File: src/rtl/regfile_dump_if.sv
// Handshake and register-file read bundle between regfile_dump and its environment.
// master = the dump engine; slave = register file plus downstream sink / start requester.
interface regfile_dump_if #(
  parameter int N  = 64,
  parameter int AW = 5
);
  logic          start;
  logic [AW-1:0] first_addr;
  logic [AW-1:0] last_addr;
  logic [AW-1:0] ra;
  logic [N-1:0]  rd;
  logic          out_valid;
  logic          out_ready;
  logic [N-1:0]  out_data;
  logic [AW-1:0] out_addr;
  logic          out_last;
  logic          busy;
  logic          done;

  modport master (
    input  start, first_addr, last_addr, rd, out_ready,
    output ra, out_valid, out_data, out_addr, out_last, busy, done
  );

  modport slave (
    output start, first_addr, last_addr, rd, out_ready,
    input  ra, out_valid, out_data, out_addr, out_last, busy, done
  );
endinterface

File: src/rtl/regfile_dump.sv
// Sweeps a wrap-around register range through one async read port, streaming {addr,data} beats.
// Two cycles per beat (LOAD then SEND); a beat holds stable in SEND until out_ready.
module regfile_dump #(
  parameter int N  = 64,
  parameter int AW = 5
) (
  input  logic          clk,
  input  logic          reset,
  regfile_dump_if.master bus
);
  typedef enum logic [1:0] {S_IDLE, S_LOAD, S_SEND, S_DONE} state_t;

  state_t        r_state;
  state_t        w_next;
  logic [AW-1:0] r_cur;
  logic [AW-1:0] r_end;
  logic [N-1:0]  r_data;
  logic [AW-1:0] r_addr;
  logic          r_last;
  logic          w_valid;
  logic          w_busy;
  logic          w_done;
  logic          w_hs;

  always_ff @(posedge clk or posedge reset) begin
    if (reset) begin
      r_state <= S_IDLE;
    end else begin
      r_state <= w_next;
    end
  end

  always_comb begin
    w_next  = r_state;
    w_valid = 1'b0;
    w_busy  = 1'b1;
    w_done  = 1'b0;
    w_hs    = 1'b0;
    case (r_state)
      S_IDLE: begin
        w_busy = 1'b0;
        if (bus.start) w_next = S_LOAD;
      end
      S_LOAD: w_next = S_SEND;
      S_SEND: begin
        w_valid = 1'b1;
        w_hs    = bus.out_ready;
        if (bus.out_ready) w_next = r_last ? S_DONE : S_LOAD;
      end
      S_DONE: begin
        w_done = 1'b1;
        w_next = S_IDLE;
      end
      default: w_next = S_IDLE;
    endcase
  end

  // Beat registers are captured only in LOAD, so later writes to the entry do not leak in.
  always_ff @(posedge clk or posedge reset) begin
    if (reset) begin
      r_cur  <= '0;
      r_end  <= '0;
      r_data <= '0;
      r_addr <= '0;
      r_last <= 1'b0;
    end else begin
      case (r_state)
        S_IDLE: begin
          if (bus.start) begin
            r_cur <= bus.first_addr;
            r_end <= bus.last_addr;
          end
        end
        S_LOAD: begin
          r_data <= bus.rd;
          r_addr <= r_cur;
          r_last <= (r_cur == r_end);
        end
        S_SEND: begin
          if (w_hs && !r_last) r_cur <= r_cur + AW'(1);
        end
        default: ;
      endcase
    end
  end

  assign bus.ra        = r_cur;
  assign bus.out_valid = w_valid;
  assign bus.out_data  = r_data;
  assign bus.out_addr  = r_addr;
  assign bus.out_last  = r_last;
  assign bus.busy      = w_busy;
  assign bus.done      = w_done;
endmodule

File: src/flat_wrapper.sv
// flat-port wrapper written by rule: the top's interface ports become plain ports
module regfile_dump_flat 
#(
  parameter int N  = 64,
  parameter int AW = 5
)
  (clk, reset, bus_start, bus_first_addr, bus_last_addr, bus_rd, bus_out_ready, bus_ra, bus_out_valid, bus_out_data, bus_out_addr, bus_out_last, bus_busy, bus_done);
  regfile_dump_if #(.N(N), .AW(AW)) bus_i ();
  input  logic clk;
  input  logic reset;
  input wire logic [$bits(bus_i.start)-1:0] bus_start;
  input wire logic [$bits(bus_i.first_addr)-1:0] bus_first_addr;
  input wire logic [$bits(bus_i.last_addr)-1:0] bus_last_addr;
  input wire logic [$bits(bus_i.rd)-1:0] bus_rd;
  input wire logic [$bits(bus_i.out_ready)-1:0] bus_out_ready;
  output wire logic [$bits(bus_i.ra)-1:0] bus_ra;
  output wire logic [$bits(bus_i.out_valid)-1:0] bus_out_valid;
  output wire logic [$bits(bus_i.out_data)-1:0] bus_out_data;
  output wire logic [$bits(bus_i.out_addr)-1:0] bus_out_addr;
  output wire logic [$bits(bus_i.out_last)-1:0] bus_out_last;
  output wire logic [$bits(bus_i.busy)-1:0] bus_busy;
  output wire logic [$bits(bus_i.done)-1:0] bus_done;
  assign bus_i.start = bus_start;
  assign bus_i.first_addr = bus_first_addr;
  assign bus_i.last_addr = bus_last_addr;
  assign bus_i.rd = bus_rd;
  assign bus_i.out_ready = bus_out_ready;
  assign bus_ra = bus_i.ra;
  assign bus_out_valid = bus_i.out_valid;
  assign bus_out_data = bus_i.out_data;
  assign bus_out_addr = bus_i.out_addr;
  assign bus_out_last = bus_i.out_last;
  assign bus_busy = bus_i.busy;
  assign bus_done = bus_i.done;
  regfile_dump #(.N(N), .AW(AW)) u_core (.clk(clk), .reset(reset), .bus(bus_i));
endmodule
File: config.mk
export PLATFORM = asap7
export DESIGN_NAME = regfile_dump_flat
export DESIGN_NICKNAME = d
export VERILOG_FILES = /design/src/rtl/regfile_dump_if.sv /design/src/rtl/regfile_dump.sv /design/src/flat_wrapper.sv
export SDC_FILE = /design/constraint.sdc
export NUM_CORES = 1
export LEC_CHECK = 0
export BUFFER_PORTS_ARGS = -buffer_cell BUFx4_ASAP7_75t_R
export CORE_MARGIN = 2
export CORE_UTILIZATION = 51
export CORNER = TC
export CTS_CLUSTER_DIAMETER = 30
export DETAILED_ROUTE_END_ITERATION = 12
export PLACE_DENSITY = 0.82
export SLEW_MARGIN = 30
export SYNTH_ARGS = -nofsm -noshare
export SYNTH_HDL_FRONTEND = slang
export SYNTH_SLANG_ARGS = --single-unit
File: constraint.sdc
# times in ps, capacitances in fF
create_clock -name clk -period 300 [get_ports clk]
set_input_delay 15 -clock clk [delete_from_list [all_inputs] [get_ports clk]]
set_output_delay 15 -clock clk [all_outputs]
set_load 5 [all_outputs]
==> Word-level counts from Yosys, hierarchy flattened <==
Index checks and enable logic that the tools add are counted.
{ "totals": {"wordCells": 32, "in_bits": 78, "register_bits": 82} }
{ "classes": {"add_sub_neg": 1, "muxes": 11, "reduce_logical": 7, "n_eq_ne": 7} }
{ "op_table": {"columns": ["op", "count"], "rows": [
  ["2-to-1 mux 5 bit", 2],
  ["case mux 5 bit (2 select lines)", 1],
  ["case mux 2 bit (4 select lines)", 1],
  ["2-to-1 mux 2 bit", 3],
  ["adder 5 x 1 -> 5 bit (second input constant)", 1],
  ["== test 5 bit", 1],
  ["== test 2 bit (second input constant)", 2],
  ["2-to-1 mux 1 bit", 4],
  ["!= test 2 bit (second input constant)", 2],
  ["AND reduction 2 bit", 2],
  ["AND reduction 3 bit", 1],
  ["== test 2 x 1 -> 1 bit (second input constant)", 1],
  ["logical NOT 2 bit", 1],
  ["!= test 2 x 1 -> 1 bit (second input constant)", 1],
  ["nonzero test 2 bit", 1],
  ["logical AND 1 bit", 1],
  ["logical NOT 1 bit", 1]
]} }

==> Logic depth before layout (Yosys ltp) <==
Gate-level depths: netlist (run 1).
{ "logic_depth": {"word_depth": 5, "depth_mapped": 5} }

==> Worst setup path before layout (run 1) <==
Ideal clock, no wire load.
{ "synth_timing": {"path_kind": "register to register", "from": "register u_core.r_state[0]", "to": "register u_core.r_cur[4] (netlist: u_core.bus.ra[4])", "n_path_buf": 2, "arrival_time_ps": 194.4, "period_less_slack_ps": 222.6, "setup_ps": 28.2, "setup_slack_ps": 77.4, "stages_incl_launch_ff": 6, "cell_sequence": "DFFASRHQNx1 -> BUFx12f -> AND2x2 -> BUFx3 -> AO21x1 -> AOI22x1"} }
{ "synth_between": {"elab_chain_len": 5} }
{ "synth_lines": {"columns": ["item", "line_no", "source"], "rows": [
  ["from (decl)", "regfile_dump.sv:13", "state_t r_state;"],
  ["from (signal assigned)", "regfile_dump.sv:29", "r_state <= w_next;"],
  ["== test 2 bit", "regfile_dump.sv:39, regfile_dump.sv:67", null],
  ["2-to-1 mux 1 bit", "regfile_dump.sv:39", "case (r_state)"],
  ["logical AND 1 bit", "regfile_dump.sv:80", "if (w_hs && !r_last) r_cur <= r_cur + AW'(1);"],
  ["!= test 2 x 1 -> 1 bit (no source line)", null, null],
  ["AND reduction 3 bit (no source line)", null, null],
  ["to (signal assigned)", "regfile_dump.sv:70", "r_cur <= bus.first_addr;"],
  ["to (signal assigned)", "regfile_dump.sv:80", null],
  ["to (decl)", "regfile_dump.sv:15", "logic [AW-1:0] r_cur;"]
]} }
Several ways; a longest one is shown, not always the timed one.
A chain may end at the register's enable or synchronous reset.

==> Final worst setup path (run 1) <==
{ "layout_timing": {"from": "register u_core.r_state[0]", "to": "output bus_done"} }
{ "layout_between": {"elab_chain_len": 2} }
{ "layout_lines": {"columns": ["item", "line_no", "source"], "rows": [
  ["== test 2 bit", "regfile_dump.sv:39", null],
  ["2-to-1 mux 1 bit", "regfile_dump.sv:39", null],
  ["to (decl)", "flat_wrapper.sv:22", "output wire logic [$bits(bus_i.done)-1:0] bus_done;"]
]} }
Every way passes these cells.

==> reports/metrics.yaml, run 1 <==
clocking:
  clk_pin_slew_worst_paths_ps: 39
  clockBufferDepth: 2
  cts_tree: "done"
  clock-sinks: 82
  postCtsSetupBuffers: 0
  root_buffer: "BUFx2"
  cts_made_buffers: 9
  clk_latency_ps: 65
  htree_levels: 3
timing:
  finalSetupViolations: 0
  skew_ps: 6.09
  whs_ps: 5.63
  grt_setup_unrepaired: "no"
  period_share_pct: 94.4
  slew_headroom_pct: 54.3
  fmax_ghz: 3.53
  finalCriticalPeriod_ps: 283
  setup_tns_ps: 0
  maxSlewViolCount: 0
  tightest_slew_ps: 146
  hold_viol_final: 0
floorplanning:
  rows: 38
  pin_count: 156
  die_h_um: 14.4
  core_area_um2: 106
  initial_core_util_pct: 52.1
  die_x_um: 14.4
  die_area_um2: 208
worst_setup_path:
  start_kind: "register"
  end_kind: "output port"
  max_stage_delay_ps: 98
  cp.arrival_ps: 268
  rr_worst_depth: 3
  rr_endpoint: "u_core.bus.out_data[49]$_DFFE_PP0P_"
  critPathBufInv: 2
  crit_chain: "BUFx3 > NOR2x1 > BUFx4"
  r2r-start: "u_core.r_state[0]$_DFFE_PP0P_"
  critPathSlowestCell: "DFFASRHQNx1"
  critPathMaxFanout: 18
  reg2reg_slack_ps: 35
  cp.required_ps: 285
  path_class: "register to output port"
  path_delay_family: "flip-flops"
pwr:
  netSwitchingPower_w: 0.000873
  p_leak_nw: 63.4
  cell_internal_pwr_w: 0.00126
  clkPwrFrac_pct: 9.7
  vdd_drop_max_mv: 11.9
  power_density_nw_per_um2: 25400
  p_seq_share_pct: 30.3
  switching_share_pct: 41.0
  pwr-share-comb_pct: 60.0
cells_and_area:
  antenna_cells: 0
  fin_nets: 772
  drive_above_1_share_pct: 50.8
  fin_util_pct: 79.0
  area_growth_pct: 51.6
detailed_routing:
  antenna_left: 0
  drt_iter0_markers: 128
  dr.pass1.iters: 4
  routedWlPerCell_um: 1.98
  via_count: 4829
  drc: 0
  avgViaCountPerCell: 6.23
  wl_um: 1530
yosys:
  syn_avg_cell_area_um2: 0.147
  ys.flop_type: "DFFASRHQNx1"
  ys_types: 29
  yosys_register_bits: 82
  synthArstFlopShare_pct: 100
  ys_seq_area_share_pct: 56.0
  syn_area_um2: 55.5
  ys.warnings.count: 1
  synthCells: 377
place:
  hpwl_um: 1080
  gp_congestion: 0.557
  io_buffers: 155
min_path:
  hp-start: "bus_last_addr[2]"
  hold_class: "input port to register"
  hold_path_end: "u_core.r_end[2]$_DFFE_PP0P_"
  min_path_cells: 4
flow_run:
  cap_viol_max_count: 0
global_routing:
  grt.total_usage_pct: 8.65
  grt_pass1_vias: 4469
  grt_max_degree: 57
  grt_first_pass_wirelength_um: 2360
  gr-total-overflow: 0
run_status:
  status: "finished clean"
per-stage QoR:
| step | cells | total power, W | cell area, um^2 | setup WS [ps] |
|---|---|---|---|---|
| 2_1_floorplan | 458 | 0.00156 | 59.0 | 70.6 |
| 3_3_place_gp | 673 | 0.00190 | 76.0 | 58.7 |
| 3_5_place_dp | 673 | 0.00191 | 76.0 | 55.6 |
| 4_1_cts | 773 | 0.00213 | 83.9 | 16.0 |
| 5_1_grt | 775 | 0.00220 | 84.1 | 3.06 |
| 6_report | 775 | 0.00213 | 84.1 | 16.8 |
what timing repair did:
| action | in CTS | in global routing |
|---|---|---|
| hold buffers | 84 | 2 |
| endpoints found under the setup margin | 0 | 0 |
| gates resized for setup | 0 | 0 |
| hold endpoints to repair | 104 | 2 |
cell families after synthesis:
logic type	count (synthesis)	synth area share, %
other cells	1	0.0789
compound gates	94	18.2
simple gates	93	15.1
flops	82	56.0
xor+xnor	1	0.289
buf+inv	106	10.3
power by group through the flow:
stage / sequential (W) / clock [W] / combinational [W]
floorplan: 0.000648 / 0 / 0.000911
global route: 0.000653 / 0.000220 / 0.00133
finish: 0.000645 / 0.000207 / 0.00128
CTS: 0.000645 / 0.000210 / 0.00128
global placement: 0.000656 / 0 / 0.00125
detailed placement: 0.000658 / 0 / 0.00125
state kept, by name, indices dropped and copies added (netlist names):
| name | cells |
|---|---|
| u_core.bus.out_addr | 5 |
| u_core.bus.out_data | 64 |
| u_core.bus.out_last | 1 |
| u_core.bus.ra | 5 |
| u_core.r_end | 5 |
| u_core.r_state | 2 |
synthesized netlist by cell type, types with 2 or more instances:
cell	count	share of area, %
INVx1	78	6.2
OR4x1	2	0.37
INVx2	2	0.21
BUFx3	3	0.47
OR2x2	3	0.47
AO21x1	6	0.95
OAI21x1	3	0.63
OR3x1	75	12
DFFASRHQNx1	82	56
AOI22x1	5	1.3
BUFx2	21	2.8
OA21x2	74	14
NAND2x1	7	1.1
placed cells by master (no fill, tap or decap), drive strengths merged:
| cell | count |
|---|---|
| BUF | 264 |
| INV | 83 |
| DFFASRHQN | 82 |
| TIEHI | 82 |
| OR3 | 75 |
| OA21 | 74 |
| NAND2 | 8 |
| AO21 | 6 |
| AOI22 | 5 |
| OR2 | 3 |
| OAI21 | 3 |
| OR4 | 2 |
| AND2 | 2 |
| XNOR2 | 1 |
| OA22 | 1 |
| OA222 | 1 |
| AND4 | 1 |
| AO32 | 1 |
| NAND3 | 1 |
| OAI22 | 1 |
| OA31 | 1 |
| OA211 | 1 |
| NOR2 | 1 |
routing by layer:
metal	vias to the layer above	global-route usage (%)	wire length, um	part of all wire, %
M1	1769	-	-	-
M2	2559	18.3	508	33
M3	384	16.5	702	46
M4	117	3.72	202	13
M5	0	4.13	120	7.8
M6	0	0	0	0
M7	-	0	0	0
worst max-delay path by stage:
| stage | depth (start not counted) | end | startpoint |
|---|---|---|---|
| 2_1_floorplan | 1 | u_core.bus.out_addr[0]$_DFFE_PP0P_ | reset |
| 3_3_place_gp | 3 | u_core.bus.out_data[53]$_DFFE_PP0P_ | u_core.r_state[0]$_DFFE_PP0P_ |
| 3_5_place_dp | 3 | u_core.bus.out_data[47]$_DFFE_PP0P_ | u_core.r_state[0]$_DFFE_PP0P_ |
| 4_1_cts | 3 | bus_done | u_core.r_state[0]$_DFFE_PP0P_ |
| 5_1_grt | 3 | bus_busy | u_core.r_state[0]$_DFFE_PP0P_ |
| 6_report | 3 | bus_done | u_core.r_state[0]$_DFFE_PP0P_ |
area by class of cell:
type	count	area, um^2
fillers	471	22.3
repair buffers	250	23.1
multi-input cells	188	18.6
flip-flops and latches	82	31.1
clock buffers	14	1.65
well taps	76	2.22
inverters	81	3.69
tie cells	82	3.59
clock inverters	2	0.146
worst register-to-register path: cells and delay by family (launching register included):
kind | cells | stage delay [ps]
compound gates | 1 | 23
buf+inv | 1 | 74
flops | 1 | 98
simple gates | 1 | 53
(Power assumes the default switching activity.)
==> inputs of run 2 (changes only) <==
--- a/config.mk
+++ b/config.mk
@@ -5,13 +5,14 @@
 export SDC_FILE = /design/constraint.sdc
 export NUM_CORES = 1
 export LEC_CHECK = 0
-export BUFFER_PORTS_ARGS = -buffer_cell BUFx4_ASAP7_75t_R
+export BUFFER_PORTS_ARGS = -buffer_cell BUFx3_ASAP7_75t_R
 export CORE_MARGIN = 2
 export CORE_UTILIZATION = 51
 export CORNER = TC
 export CTS_CLUSTER_DIAMETER = 30
 export DETAILED_ROUTE_END_ITERATION = 12
 export PLACE_DENSITY = 0.82
+export SKIP_CTS_REPAIR_TIMING = 1
 export SLEW_MARGIN = 30
 export SYNTH_ARGS = -nofsm -noshare
 export SYNTH_HDL_FRONTEND = slang
==> run 2 against run 1 <==
Against the previous run:
- first-iteration DRC count rose by 49%
- hold slack worse by 21 ps
- sequential power up 0.6%
- the run now ends with hold timing unresolved
- largest cell class unchanged
- die area is the same
- critical path depth did not move
- wire length is 6.4% higher
- power is 0.53% lower
- combinational power barely moved
- clock-buffer cell count unchanged
==> reports/metrics.yaml, run 2 (same netlist as run 1, synthesis figures left out) <==
detailed_routing:
  wl_m4_um: 207  # +2.5%
  drt_iter0_markers: 191  # +49%
  antenna_left: 0  # unchanged
  dr.pass1.iters: 3  # -1
  wl_um: 1630  # +6.4%
  via_count: 5130  # +6.2%
  drt-m2-wl_um: 515  # +1.4%
  routedWlPerCell_um: 1.97  # -0.18%
  drc: 0  # unchanged
  avgViaCountPerCell: 6.21  # -0.33%
  route.m3.wl_um: 787  # +12%
floorplanning:
  core_area_um2: 106  # unchanged
  pin_count: 156  # unchanged
  die_x_um: 14.4  # unchanged
  die_area_um2: 208  # unchanged
  die_h_um: 14.4  # unchanged
  rows: 38  # unchanged
  initial_core_util_pct: 52.1  # unchanged
pwr:
  vdd_drop_max_mv: 11.3  # -5.6%
  p_leak_nw: 63.8  # +0.68%
  power_density_nw_per_um2: 24800  # -2.1%
worst_setup_path:
  r2r-start: "u_core.r_state[0]$_DFFE_PP0P_"
  rr_worst_depth: 3  # unchanged
  reg2reg_slack_ps: 21  # -14 ps
  cp.arrival_ps: 330  # +62 ps
  end_kind: "register"
  start_kind: "register"
  rr_endpoint: "u_core.bus.out_data[52]$_DFFE_PP0P_"
  cp.required_ps: 351  # +66 ps
  crit_path_start: "u_core.r_state[0]$_DFFE_PP0P_"
  path_class: "register to register"
  critPathMaxFanout: 61  # +43
timing:
  grt_setup_unrepaired: "no"
  slew_headroom_pct: 44.0  # -10 points
  maxSlewViolCount: 0  # unchanged
  finalCriticalPeriod_ps: 279  # -4.33 ps
  skew_ps: 5.72  # -0.376 ps
  hold_viol_final: 12  # +12
  setup_tns_ps: 0  # unchanged
  period_share_pct: 93.0  # -1.4 points
  tightest_slew_ps: 179  # +32.8 ps
  whs_ps: -15.7  # -21.3 ps
  fmax_ghz: 3.59  # +1.6%
  finalSetupViolations: 0  # unchanged
cells_and_area:
  antenna_cells: 0  # unchanged
  largest_reg_flops: 64  # unchanged
  final_common_cell: "BUFx3"
  fin_nets: 823  # +6.6%
  layout_common_cells: "BUFx3, BUFx2, DFFASRHQNx1, TIEHIx1, INVx1"
  fillerInstances: 450  # -4.5%
  area_growth_pct: 54.0
  drive_above_1_share_pct: 54.1  # +3.3 points
clocking:
  htree_levels: 3  # unchanged
  root_buffer: "BUFx2"
  clk_latency_ps: 66  # about the same
  cts_made_buffers: 9  # unchanged
  clockBufferDepth: 2  # unchanged
  clk_pin_slew_worst_paths_ps: 41  # +2 ps
  clock-sinks: 82  # unchanged
  cts_tree: "done"
global_routing:
  grt_max_degree: 83  # +46%
  grt_pass1_vias: 4066  # -9.0%
  gr-total-overflow: 0  # unchanged
  grt.total_usage_pct: 8.09  # -0.56 points
  grt_first_pass_wirelength_um: 2180  # -7.7%
min_path:
  hp-start: "bus_rd[49]"
  hold_class: "input port to register"
  min_path_cells: 3  # -1
  hold_path_end: "u_core.bus.out_data[49]$_DFFE_PP0P_"
run_status:
  violations: "hold timing"
  status: "complete, but fails checks"
place:
  gp_congestion: 0.552  # -0.81%
  io_buffers: 155  # unchanged
  hpwl_um: 1070  # -0.43%
flow_run:
  cap_viol_max_count: 0  # unchanged
==> run 2: cell count changes in the layout (fill, tap and decap cells not counted), sizes merged <==
cell / delta
BUF: +51
==> run 2: layout make-up <==
cell class / instances / area (um^2) / share of cell area, %
Tap cell: 76 / 2.22 / 2.59
Timing Repair Buffer: 301 / 24.6 / 28.7
Sequential cell: 82 / 31.1 / 36.4
Multi-Input combinational cell: 188 / 18.6 / 21.8
Tie cell: 82 / 3.59 / 4.20
Clock buffer: 14 / 1.49 / 1.74
Clock inverter: 2 / 0.190 / 0.222
Inverter: 81 / 3.69 / 4.32
==> run 2: worst max path at each step <==
stage | to | slack (ps) | cells past startpoint
after floorplan | u_core.bus.out_addr[0]$_DFFE_PP0P_ | 71 | 1
after global placement | u_core.bus.out_data[43]$_DFFE_PP0P_ | 47 | 3
after detailed placement | u_core.bus.out_data[49]$_DFFE_PP0P_ | 44 | 3
after CTS | bus_out_valid | 25 | 2
after global routing | bus_out_valid | 19 | 2
final | u_core.bus.out_data[52]$_DFFE_PP0P_ | 21 | 3
==> run 2: power breakdown <==
group | switching [W] | internal (W)
clock network | 0.000114 | 0.0000871
logic | 0.000707 | 0.000564
registers | 0.0000758 | 0.000573
==> run 2: through the flow <==
step / utilization, % / worst slack [ps] / cell area [um^2] / total power, W / cells
final: 80.3 / 21.1 / 85.4 / 0.00212 / 826
after global placement: 69.3 / 47.3 / 73.7 / 0.00187 / 672
after floorplan: - / 70.6 / 59.0 / 0.00156 / 458
after CTS: 70.8 / 25.5 / 75.3 / 0.00207 / 688
after detailed placement: 69.3 / 44.3 / 73.7 / 0.00188 / 672
after global routing: 80.3 / 18.6 / 85.4 / 0.00218 / 826
==> run 2: worst max-delay path, cell delays in order, from the launching register on <==
cell         delay, ps
DFFASRHQNx1         99
BUFx3               77
OR3x1               39
OA21x2              22
==> run 2: layer usage <==
layer	global-route usage [%]	share of wire [%]
M2	17.2	32
M3	14.2	48
M4	3.74	13
M5	5.29	7.4
M6	0	0
M7	0	0
==> inputs of run 3 (changes only) <==
--- a/config.mk
+++ b/config.mk
@@ -7,11 +7,12 @@
 export LEC_CHECK = 0
 export BUFFER_PORTS_ARGS = -buffer_cell BUFx3_ASAP7_75t_R
 export CORE_MARGIN = 2
-export CORE_UTILIZATION = 51
+export CORE_UTILIZATION = 46
 export CORNER = TC
 export CTS_CLUSTER_DIAMETER = 30
 export DETAILED_ROUTE_END_ITERATION = 12
-export PLACE_DENSITY = 0.82
+export PLACE_DENSITY = 0.78
+export REMOVE_ABC_BUFFERS = 1
 export SKIP_CTS_REPAIR_TIMING = 1
 export SLEW_MARGIN = 30
 export SYNTH_ARGS = -nofsm -noshare
==> constraint.sdc (replaced) <==
# times in ps, capacitances in fF
create_clock -name clk -period 250 [get_ports clk]
set_input_delay 12.5 -clock clk [delete_from_list [all_inputs] [get_ports clk]]
set_output_delay 12.5 -clock clk [all_outputs]
set_load 5 [all_outputs]
==> run 3 against run 2 <==
Against the previous run:
- the flow still finishes with violations (hold timing)
- hold slack gained 11 ps
- clock skew fell by 2.0 ps
- highest routed layer unchanged
- wire length fell by 1.4%
- power rose by 22%
- critical endpoint is now bus_out_valid
==> reports/metrics.yaml, run 3 (same netlist as run 1, synthesis figures left out) <==
run_status:
  status: "complete, but fails checks"
  violations: "hold timing"
floorplanning:
  die_area_um2: 224  # +7.8%
  pin_count: 156  # unchanged
  die_x_um: 15.0  # +3.8%
  rows: 40  # +5.3%
  initial_core_util_pct: 47.1  # -5.1 points
  core_area_um2: 118  # +11%
  die_h_um: 15.0  # +3.8%
global_routing:
  grt_first_pass_wirelength_um: 2190  # +0.37%
  grt.total_usage_pct: 7.54  # -0.56 points
  grt_max_degree: 83  # unchanged
  gr-total-overflow: 0  # unchanged
  grt_pass1_vias: 4058  # -0.20%
place:
  gp_congestion: 0.538  # -2.5%
  hpwl_um: 1090  # +1.3%
  io_buffers: 155  # unchanged
  placed_cell_area_um2: 74.2  # +0.71%
detailed_routing:
  route.m3.wl_um: 742  # -5.7%
  drt_iter0_markers: 129  # -32%
  routedWlPerCell_um: 2.02  # +2.4%
  drc: 0  # unchanged
  wl_m4_um: 221  # +6.8%
  avgViaCountPerCell: 6.15  # -0.90%
  dr.pass1.iters: 3  # unchanged
  drt-m2-wl_um: 541  # +5.0%
  antenna_left: 0  # unchanged
  via_count: 4893  # -4.6%
  wl_um: 1610  # -1.4%
clocking:
  cts_made_buffers: 9  # unchanged
  clock-sinks: 82  # unchanged
  clk_pin_slew_worst_paths_ps: 25  # -16 ps
  root_buffer: "BUFx4"
  cts_tree: "done"
  clk_latency_ps: 63  # -3 ps
  clockBufferDepth: 2  # unchanged
  htree_levels: 3  # unchanged
min_path:
  hold_class: "input port to asynchronous set/reset pin"
pwr:
  switching_share_pct: 41.5  # -0.75 points
  p_seq_share_pct: 29.9  # -0.7 points
  power_density_nw_per_um2: 31000  # +25%
  vdd_drop_max_mv: 17.6  # +57%
  total_power_w: 0.00259  # +22%
  cell_internal_pwr_w: 0.00151  # +24%
  clkPwrFrac_pct: 10.2  # +0.7 points
  pwr-share-comb_pct: 59.9  # about the same
  p_leak_nw: 62.5  # -2.1%
  netSwitchingPower_w: 0.00107  # +20%
timing:
  fmax_ghz: 4.17
  tightest_slew_ps: 243  # +63.4 ps
  skew_ps: 3.74  # -1.98 ps
  hold_viol_final: 1  # -11
  maxSlewViolCount: 0  # unchanged
  finalSetupViolations: 0  # unchanged
  finalCriticalPeriod_ps: 240
  period_share_pct: 96.0
  slew_headroom_pct: 24.2  # -20 points
  whs_ps: -4.89  # +10.8 ps
  grt_setup_unrepaired: "no"
flow_run:
  cap_viol_max_count: 0  # unchanged
worst_setup_path:
  path_class: "register to output port"
  r2r-start: "u_core.r_state[1]$_DFFE_PP0P_"
  cp.required_ps: 238  # -113 ps
  start_kind: "register"
  critPathMaxFanout: 12  # -80%
  crit_path_start: "u_core.r_state[0]$_DFFE_PP0P_"
  cp.arrival_ps: 227  # -102 ps
  end_kind: "output port"
cells_and_area:
  fillerInstances: 544  # +21%
  fin_nets: 788  # -4.3%
  layout_common_cells: "BUFx3, BUFx2, DFFASRHQNx1, TIEHIx1, INVx1"
  area_growth_pct: 50.5
  fin_area_um2: 83.5  # -2.3%
  final_common_cell: "BUFx3"
  largest_reg_flops: 64  # unchanged
  drive_above_1_share_pct: 51.9  # -2.2 points
  antenna_cells: 0  # unchanged
run 3: area by class of cell:
cell class,instances,area (um^2),share of cell area [%]
multi-input combinational,188,18.7,22.4
tap,80,2.33,2.80
clock inverter,2,0.190,0.227
timing repair buffer,266,22.2,26.6
sequential,82,31.1,37.2
inverter,81,3.69,4.42
clock buffer,14,1.75,2.10
tie,82,3.59,4.30
run 3: final timing paths:
check / to / slack [ps] / depth (start not counted)
worst min register to register: u_core.bus.out_data[27]$_DFFE_PP0P_ / 71 / 2
max in group asynchronous: u_core.bus.out_data[46]$_DFFE_PP0P_ / 166 / 5
worst max register to register: u_core.bus.out_data[54]$_DFFE_PP0P_ / 12 / 5
worst max-delay path: bus_out_valid / 10 / 3
min in group clk: u_core.bus.out_data[36]$_DFFE_PP0P_ / 5 / 4
worst min-delay path: u_core.bus.out_data[57]$_DFFE_PP0P_ / -5 / 5
run 3: layer usage:
layer	up-vias	track usage [%]	part of all wire (%)
M1	1801	-	-
M7	-	0	0
M3	431	13.0	46
M2	2567	16.8	34
M4	94	3.84	14
M6	0	0	0
M5	0	3.91	6.4
run 3: power groups by stage:
| stage | logic, W | registers [W] | clock network, W |
|---|---|---|---|
| 2_1_floorplan | 0.000996 | 0.000822 | 0 |
| 3_3_place_gp | 0.00147 | 0.000789 | 0 |
| 3_5_place_dp | 0.00148 | 0.000793 | 0 |
| 4_1_cts | 0.00149 | 0.000780 | 0.000267 |
| 5_1_grt | 0.00161 | 0.000782 | 0.000280 |
| 6_report | 0.00155 | 0.000774 | 0.000265 |
run 3: through the flow:
step	cells	setup TNS (ps)	hold slack (ps)	utilization (%)	setup slack, ps
final	795	0	-4.89	70.8	10.0
after global routing	795	0	-0.465	70.8	3.18
after CTS	696	-64.1	-34.7	64.6	-23.4
after detailed placement	680	0	37.8	63.0	16.9
after global placement	680	0	37.6	63.0	18.6
after floorplan	433	-11729	20.3	-	-223
run 3: worst max-delay path, cell delays in order (launching register included):
cell and delay, ps:
DFFASRHQNx1 70, BUFx3 34, AND2x4 30, BUFx3 28
